[config.mk]
export PLATFORM = ihp-sg13g2
export DESIGN_NAME = piso_serializer
export DESIGN_NICKNAME = d
export VERILOG_FILES = /design/src/rtl/piso_serializer.sv
export SDC_FILE = /design/constraint.sdc
export NUM_CORES = 1
export LEC_CHECK = 0
export BUFFER_PORTS_ARGS = -buffer_cell sg13g2_buf_2
export CAP_MARGIN = 20
export CORE_AREA = 18 18 81 84
export CTS_BUF_LIST = sg13g2_buf_16
export CTS_CLUSTER_SIZE = 8
export DETAILED_ROUTE_END_ITERATION = 12
export DIE_AREA = 0 0 99 102
export MAX_ROUTING_LAYER = Metal4
export PLACE_DENSITY = 0.55
export SLEW_MARGIN = 0
export SYNTH_ARGS = -nofsm -noshare
export SYNTH_HDL_FRONTEND = slang
export SYNTH_SLANG_ARGS = --single-unit
[constraint.sdc]
create_clock -name clk -period 1 [get_ports clk]
set_input_delay 0.05 -clock clk [delete_from_list [all_inputs] [get_ports clk]]
set_output_delay 0.05 -clock clk [all_outputs]
set_load 0.03 [all_outputs]
[src/rtl/piso_serializer.sv]
// rtl/piso_serializer.sv - parallel-in/serial-out word serializer with valid/ready load (optional parity: PISO_SERIALIZER_PARITY_EN)
module piso_serializer #(
    parameter int WIDTH     = 8,
    parameter bit MSB_FIRST = 1'b1
) (
    input  logic             clk,
    input  logic             rst,
    input  logic             load_valid,
    output logic             load_ready,
    input  logic [WIDTH-1:0] din,
    input  logic             shift_en,
    output logic             sout,
    output logic             sout_valid,
    output logic             last,
    output logic             busy
);

`ifdef PISO_SERIALIZER_PARITY_EN
    localparam int NBITS = WIDTH + 1;
`else
    localparam int NBITS = WIDTH;
`endif
    localparam int CW = $clog2(WIDTH + 1);
    localparam logic [CW-1:0] FINAL_IDX = CW'(NBITS - 1);

    localparam logic [0:0] S_IDLE  = 1'b0;
    localparam logic [0:0] S_SHIFT = 1'b1;

    logic [0:0]       state;
    logic [WIDTH-1:0] shreg;
    logic [CW-1:0]    cnt;
    logic [CW-1:0]    cnt_nxt;
    logic [WIDTH-1:0] shifted;
    logic             first_bit;
    logic             next_bit;
    logic             next_out;
    logic             accept;

    // A new word may enter when idle or exactly as the final bit is consumed,
    // which lets consecutive words stream without an idle bit between them.
    assign load_ready = !rst && ((state == S_IDLE) ||
                                 ((state == S_SHIFT) && last && shift_en));
    assign accept     = load_valid && load_ready;
    assign busy       = sout_valid;

    assign cnt_nxt   = cnt + 1'b1;
    assign first_bit = MSB_FIRST ? din[WIDTH-1] : din[0];
    assign shifted   = MSB_FIRST ? (shreg << 1) : (shreg >> 1);
    assign next_bit  = MSB_FIRST ? shreg[WIDTH-2] : shreg[1];

`ifdef PISO_SERIALIZER_PARITY_EN
    logic parity_q;

    // Even parity of the captured word, presented after the last data bit.
    always_ff @(posedge clk or posedge rst) begin
        if (rst)
            parity_q <= 1'b0;
        else if (accept)
            parity_q <= ^din;
    end

    assign next_out = (cnt_nxt == CW'(WIDTH)) ? parity_q : next_bit;
`else
    assign next_out = next_bit;
`endif

    // Word capture, bit advance and end-of-word handling.
    always_ff @(posedge clk or posedge rst) begin
        if (rst) begin
            state      <= S_IDLE;
            shreg      <= '0;
            cnt        <= '0;
            sout       <= 1'b0;
            sout_valid <= 1'b0;
            last       <= 1'b0;
        end else if (accept) begin
            state      <= S_SHIFT;
            shreg      <= din;
            cnt        <= '0;
            sout       <= first_bit;
            sout_valid <= 1'b1;
            last       <= 1'b0;
        end else if ((state == S_SHIFT) && shift_en) begin
            if (last) begin
                state      <= S_IDLE;
                cnt        <= '0;
                sout       <= 1'b0;
                sout_valid <= 1'b0;
                last       <= 1'b0;
            end else begin
                shreg <= shifted;
                cnt   <= cnt_nxt;
                sout  <= next_out;
                last  <= (cnt_nxt == FINAL_IDX);
            end
        end
    end

endmodule

==> results.cfg, run 1 <==
[cts]
clock-sinks = 14
cts_tree = done
htreeDepth = 1
post-cts-setup-buffer-count = 0
cts_resized = 0
clk_path_buf_depth = 2
clk_latency_ps = 120
cts_buffers = 3
cts_hold_buffers = 0
cts_root_buffer = buf_16
clk_pin_slew_ps = 20

[yosys]
syn-num-nets = 84
ys_ff_latch = 14
syn_area_um2 = 1270
synth-main-ff-cell = dfrbpq_1
yosysSeqAreaShare = 0.539
syn_inst = 72
yosysWarnings = 1
avgSynthCellArea_um2 = 17.7
ys_types = 24

[route]
dr.pass1.iters = 4
via_count = 530
ant_nets = 0
drc = 0
via_per_inst = 5.58
wire_per_inst_um = 21.9
wirelength_um = 2080
wl_metal2_um = 1120
route.metal3.wl_um = 942
drt-initial-drc-count = 35
route.metal4.wl_um = 11

[final_layout]
area_growth_pct = 22.1
fillers = 262
stdcell_area_um2 = 1550
multi_input_area_um2 = 472
seq_area_um2 = 686
drive_above_1_share = 0.284
nets = 109
antenna_cells = 0

[sta]
finalCritPeriodShare = 0.879
fin_crit_ps = 879
finalSetupTns_ps = 0
max-slew-margin-rel = 0.936
hold_viol = 0
fanout_violations = 0
fin_skew_ps = 0.706
worstMarginPinSlew_ps = 161
max_freq_mhz = 1140
rsz0062_at_grt = false
drv_slew = 0
setup_viol = 0

[floorplanning]
ios = 17
die_h_um = 102
die_w_um = 99
core-area_um2 = 4010
dieArea_um2 = 10100
rows = 17
start_util = 0.317
tap_cells = 0

[setup_path]
path_max_fanout = 8
arrival_ps = 870
worstSetupPathType = reg -> reg
start_kind = register
critPathCaptureType = register
required_ps = 990

[global_routing]
grt_max_degree = 9
grt_use_total = 0.0435
grt_pass1_wl_um = 3400
grt_pass1_vias = 575
gr-total-overflow = 0
grt_antenna_before_repair = 0

[placed_design]
hpwl_um = 1680
portBuffers = 16
place_area_um2 = 1420
gp_congestion = 0.597

[power_and_ir_drop]
power.density_nw_per_um2 = 1460
ir_worst_vdd_mv = 7.50
p_leak_nw = 161

[outcome]
status = completed

[min_path]
hold_path_class = in -> reg

[run]
max-cap-violations = 0
registers in the layout, summed over array words and instances, names as in the netlist:
signal  cells
last        1
shreg       7
sout        1
state       1
cnt         4
final timing paths:
kind | start | end | slack (ps) | cells after the start
max in group asynchronous | rst | cnt[2]$_DFFE_PP0P_ | 560 | 3
worst min-delay path | din[0] | shreg[0]$_DFFE_PP0P_ | 90 | 3
worst min register to register | shreg[0]$_DFFE_PP0P_ | shreg[0]$_DFFE_PP0P_ | 290 | 2
worst max register to register | last$_DFFE_PP0P_ | shreg[2]$_DFFE_PP0P_ | 120 | 5
worst max-delay path | last$_DFFE_PP0P_ | shreg[2]$_DFFE_PP0P_ | 120 | 5
min in group asynchronous | rst | state$_DFFE_PP0P_ | 250 | 2
cell usage after synthesis, types with 2 or more instances:
cell type / n / area share
o21ai_1: 3 / 0.021
nand3_1: 2 / 0.014
nor2_1: 7 / 0.040
inv_1: 11 / 0.047
a221oi_1: 6 / 0.068
buf_8: 2 / 0.037
a21o_1: 3 / 0.030
xor2_1: 3 / 0.034
nor2_2: 3 / 0.026
nand2_1: 4 / 0.023
nor3_1: 2 / 0.014
dfrbpq_1: 14 / 0.54
layout make-up:
type	count	area share
inverters	11	0.0386
multi-input cells	44	0.304
flip-flops and latches	14	0.442
repair buffers	23	0.129
clock buffers	3	0.0876
stage by stage:
step	power [W]	std cells	setup slack, ps	utilization	hold slack [ps]
after detailed placement	0.00170	92	115	0.353	215
after floorplan	0.00155	72	52.9	-	146
after CTS	0.00229	95	110	0.387	86.4
final	0.00227	95	121	0.387	90.9
after global routing	0.00238	95	28.9	0.387	109
after global placement	0.00169	92	140	0.353	227
placed cells by master, fill, tap and decap left out:
cell,count
buf_2,18
dfrbpq_1,14
inv_1,11
nor2_1,7
a221oi_1,6
buf_1,5
nand2_1,4
a21o_1,3
xor2_1,3
nor2_2,3
o21ai_1,3
buf_16,3
nand3_1,2
nor3_1,2
and2_1,1
nand2b_2,1
nand4_1,1
nand2_2,1
a21oi_2,1
nand2b_1,1
nor4_1,1
a22oi_1,1
a21oi_1,1
nor2b_1,1
mux2_1,1
power by group:
part	internal [W]	switching (W)
clock	0.000437	0.000154
sequential	0.00109	0.0000952
combinational	0.000219	0.000278
total	0.00174	0.000527
per-layer routing:
metal   GRT usage  part of all wire
Metal5          -                 0
Metal4          0            0.0053
Metal3     0.0513              0.45
Metal2     0.0771              0.54
logic make-up after synthesis:
| group | count (synthesis) | synth area share |
|---|---|---|
| AOI/OAI and AO/OA | 15 | 0.147 |
| xor gates and xnor gates | 3 | 0.0342 |
| buffers and inverters | 14 | 0.0899 |
| DFF | 14 | 0.539 |
| muxes | 1 | 0.0143 |
| and+or+nand+nor | 25 | 0.175 |
critical path, cell delays in order (launching register included):
cell and delay [ps]:
dfrbpq_1 220, nand2_2 80, a21oi_2 160, buf_2 140
nor2b_1 110, a221oi_1 40
Power figures use the tool's default switching activity.
==> run 2, diff against run 1 <==
--- a/config.mk
+++ b/config.mk
@@ -6,9 +6,8 @@
 export NUM_CORES = 1
 export LEC_CHECK = 0
 export BUFFER_PORTS_ARGS = -buffer_cell sg13g2_buf_2
-export CAP_MARGIN = 20
 export CORE_AREA = 18 18 81 84
-export CTS_BUF_LIST = sg13g2_buf_16
+export CTS_BUF_LIST = sg13g2_buf_4 sg13g2_buf_8 sg13g2_buf_16
 export CTS_CLUSTER_SIZE = 8
 export DETAILED_ROUTE_END_ITERATION = 12
 export DIE_AREA = 0 0 99 102
==> results.cfg, run 2 (synthesized netlist as in run 1, its figures left out) <==
[sta]
hold_viol = 0
setup_viol = 0
fin_crit_ps = 881
max_freq_mhz = 1130
fanout_violations = 0
rsz0062_at_grt = false
finalSetupTns_ps = 0
finalCritPeriodShare = 0.881
drv_slew = 0
fin_skew_ps = 2.32
worstMarginPinSlew_ps = 161
max-slew-margin-rel = 0.936
timing.hold.ws_ps = 31.0

[cts]
clk_latency_ps = 180
htreeDepth = 1
post-cts-setup-buffer-count = 0
cts_hold_buffers = 0
cts_resized = 0
cts_tree = done
clk_pin_slew_ps = 50
cts_buffers = 3
clock-sinks = 14
clk_path_buf_depth = 2
cts_root_buffer = buf_4

[final_layout]
top_regs = shreg x7, cnt x4
largest_register_ffs = 7
multi_input_area_um2 = 472
fillers = 271
finalNonFillerCells = 95
nets = 109
stdcell_area_um2 = 1460
area_growth_pct = 14.8
regMostFlops = shreg
seq_area_um2 = 686
drive_above_1_share = 0.284
antenna_cells = 0
layout_commonest_cell = buf_2
final_cell_mix = buf_2, dfrbpq_1, inv_1

[floorplanning]
ios = 17
core-area_um2 = 4010
dieArea_um2 = 10100
rows = 17
start_util = 0.317
tap_cells = 0
die_w_um = 99
die_h_um = 102

[route]
via_count = 534
wirelength_um = 2070
drc = 0
via_per_inst = 5.62
dr.pass1.iters = 4
wire_per_inst_um = 21.7
drt-initial-drc-count = 35
ant_nets = 0

[setup_path]
arrival_ps = 940
cp_cell_sequence = nand2_2 -> a21oi_2 -> buf_2 -> nor2b_1 -> a221oi_1
start_kind = register
required_ps = 1050
slowest_delay_ps = 230
critPathTopFamily = flip-flops
critPathCaptureType = register
worst-path-buf-inv = 1
worstSetupPathType = reg -> reg
path_max_fanout = 8
crit_slowest_cell = dfrbpq_1

[global_routing]
grt_pass1_vias = 572
gr-total-overflow = 0
grt_pass1_wl_um = 3400
grt_antenna_before_repair = 0
grt_max_degree = 9
grt_use_total = 0.0436

[run]
max-cap-violations = 0

[power_and_ir_drop]
ir_worst_vdd_mv = 5.79
power_w = 0.00190
p_leak_nw = 163
power.density_nw_per_um2 = 1300

[placed_design]
portBuffers = 16
hpwl_um = 1680
place_area_um2 = 1420
dp_cells = 92
gp_congestion = 0.597

[outcome]
status = completed

[min_path]
hold_path_class = in -> reg
## run 2: worst min-delay path, cell delays in order
cell and delay [ps]:
buf_2 60, nand2_1 30, o21ai_1 40
## run 2: worst paths after layout
path                                 startpoint                    to  slack (ps)  cells past startpoint
min reg2reg                shreg[0]$_DFFE_PP0P_  shreg[0]$_DFFE_PP0P_         300                      2
max in group asynchronous                   rst    cnt[2]$_DFFE_PP0P_         620                      3
max                            last$_DFFE_PP0P_  shreg[2]$_DFFE_PP0P_         120                      5
min                                      din[0]  shreg[0]$_DFFE_PP0P_          30                      3
max reg2reg                    last$_DFFE_PP0P_  shreg[2]$_DFFE_PP0P_         120                      5
min in group asynchronous                   rst     state$_DFFE_PP0P_         190                      2
## run 2: cell type report
type	instances	share of cell area
inverters	11	0.0410
clock buffers	3	0.0298
flip-flops and latches	14	0.470
multi-input cells	44	0.323
repair buffers	23	0.137
## run 2: per-layer routing
layer | track usage | wire length [um] | vias up
Metal1 | - | - | 302
Metal2 | 0.0762 | 1090 | 228
Metal3 | 0.0524 | 955 | 4
Metal4 | 0 | 15 | 0
Metal5 | - | 0 | -
## run 2: where the power goes
group / internal, W / switching (W)
sequential: 0.00108 / 0.0000953
combinational: 0.000219 / 0.000276
clock: 0.000111 / 0.000114
## run 2: per-stage QoR
stage | utilization | setup WS, ps
after floorplan | - | 52.9
after global placement | 0.353 | 140
after detailed placement | 0.353 | 115
after CTS | 0.364 | 105
after global routing | 0.364 | 18.3
final | 0.364 | 119
==> run 3, diff against run 2 <==
--- a/config.mk
+++ b/config.mk
@@ -5,12 +5,13 @@
 export SDC_FILE = /design/constraint.sdc
 export NUM_CORES = 1
 export LEC_CHECK = 0
-export BUFFER_PORTS_ARGS = -buffer_cell sg13g2_buf_2
+export BUFFER_PORTS_ARGS = -buffer_cell sg13g2_buf_1
 export CORE_AREA = 18 18 81 84
 export CTS_BUF_LIST = sg13g2_buf_4 sg13g2_buf_8 sg13g2_buf_16
 export CTS_CLUSTER_SIZE = 8
 export DETAILED_ROUTE_END_ITERATION = 12
 export DIE_AREA = 0 0 99 102
+export GPL_ROUTABILITY_DRIVEN = 0
 export MAX_ROUTING_LAYER = Metal4
 export PLACE_DENSITY = 0.55
 export SLEW_MARGIN = 0
==> results.cfg, run 3 (synthesized netlist as in run 1, its figures left out) <==
[sta]
fin_crit_ps = 879
fanout_violations = 0
timing.hold.ws_ps = 41.4
finalSetupTns_ps = 0
finalCritPeriodShare = 0.879
drv_slew = 0
fin_skew_ps = 0.356
max_freq_mhz = 1140
rsz0062_at_grt = false
hold_viol = 0
max-slew-margin-rel = 0.902
setup_viol = 0
worstMarginPinSlew_ps = 247

[power_and_ir_drop]
p_seq_frac = 0.625
ir_worst_vdd_mv = 6.49
power.density_nw_per_um2 = 1310
power_w = 0.00189
switchingPower_w = 0.000498
p_leak_nw = 164
internal_power_w = 0.00140
power.share.clock = 0.119
p_sw_frac = 0.263
p_comb_frac = 0.256

[setup_path]
critPathCaptureType = register
path_max_fanout = 7
critPathTopFamily = simple AND/OR/NAND/NOR gates
start_kind = register
worstSetupPathType = reg -> reg
slowest_delay_ps = 230
cp_cell_sequence = and2_1 -> nand3_1 -> nor4_1 -> a21o_1
required_ps = 1060
worst-path-buf-inv = 0
arrival_ps = 940
crit_slowest_cell = dfrbpq_1

[floorplanning]
die_h_um = 102
dieArea_um2 = 10100
start_util = 0.317
core-area_um2 = 4010
die_w_um = 99
tap_cells = 0
ios = 17
rows = 17

[final_layout]
final_core_util = 0.361
fillers = 270
antenna_cells = 0
drive_above_1_share = 0.116
regMostFlops = shreg
final_cell_mix = buf_1, dfrbpq_1, inv_1
multi_input_area_um2 = 472
largest_register_ffs = 7
layout_commonest_cell = buf_1
top_regs = shreg x7, cnt x4
seq_area_um2 = 686
area_growth_pct = 13.7
stdcell_area_um2 = 1450
nets = 109

[cts]
clk_pin_slew_ps = 50
clk_path_buf_depth = 2
clk_latency_ps = 170
htreeDepth = 1
cts_root_buffer = buf_4
clock-sinks = 14
cts_tree = done
cts_buffers = 3

[global_routing]
grt_max_degree = 9
grt_antenna_before_repair = 0
grt_pass1_wl_um = 3680
gr-total-overflow = 0
grt_pass1_vias = 609
grt_use_total = 0.0471

[route]
drc = 0
ant_nets = 0
via_count = 565
wire_per_inst_um = 23.0
dr.pass1.iters = 4
drt-initial-drc-count = 37
via_per_inst = 5.95
wirelength_um = 2180

[run]
max-cap-violations = 0

[min_path]
hold_path_class = in -> reg

[outcome]
status = completed

[placed_design]
hpwl_um = 1730
place_area_um2 = 1390
portBuffers = 16
## run 3: layout make-up
| class | count | share of cell area |
|---|---|---|
| timing repair buffer | 23 | 0.128 |
| sequential | 14 | 0.474 |
| clock buffer | 3 | 0.0301 |
| multi-input combinational | 44 | 0.326 |
| inverter | 11 | 0.0414 |
## run 3: tightest hold or removal path: stages
cell     delay, ps
buf_1           50
nand2_1         30
o21ai_1         40
## run 3: timing repair
item,CTS,global route
hold buffers,0,0
setup endpoints to repair,0,5
setup buffers,0,2
resized for setup,0,0
## run 3: final timing paths
path / slack (ps) / startpoint / cells after the start / end
worst min register to register: 300 / sout$_DFFE_PP0P_ / 2 / sout$_DFFE_PP0P_
min in group asynchronous: 310 / rst / 2 / cnt[3]$_DFFE_PP0P_
worst min-delay path: 40 / din[0] / 3 / shreg[0]$_DFFE_PP0P_
max in group asynchronous: 580 / rst / 3 / shreg[0]$_DFFE_PP0P_
worst max-delay path: 120 / state$_DFFE_PP0P_ / 4 / last$_DFFE_PP0P_
worst max register to register: 120 / state$_DFFE_PP0P_ / 4 / last$_DFFE_PP0P_
## run 3: per-stage QoR
stage / cells / setup WS [ps]
3_5_place_dp: 90 / 60.4
5_1_grt: 95 / 4.08
3_3_place_gp: 90 / 135
4_1_cts: 93 / 74.5
2_1_floorplan: 72 / 52.9
6_report: 95 / 121
## run 3: power by group through the flow
stage,registers [W],clock network [W],logic (W)
2_1_floorplan,0.00122,0,0.000335
3_3_place_gp,0.00119,0,0.000479
3_5_place_dp,0.00120,0,0.000483
4_1_cts,0.00118,0.000233,0.000490
5_1_grt,0.00120,0.000255,0.000548
6_report,0.00118,0.000226,0.000485
## run 3: per-layer routing
metal | global-route usage | wire, um
Metal2 | 0.0771 | 1100
Metal3 | 0.0606 | 1080
Metal4 | 0 | 2
Metal5 | - | 0
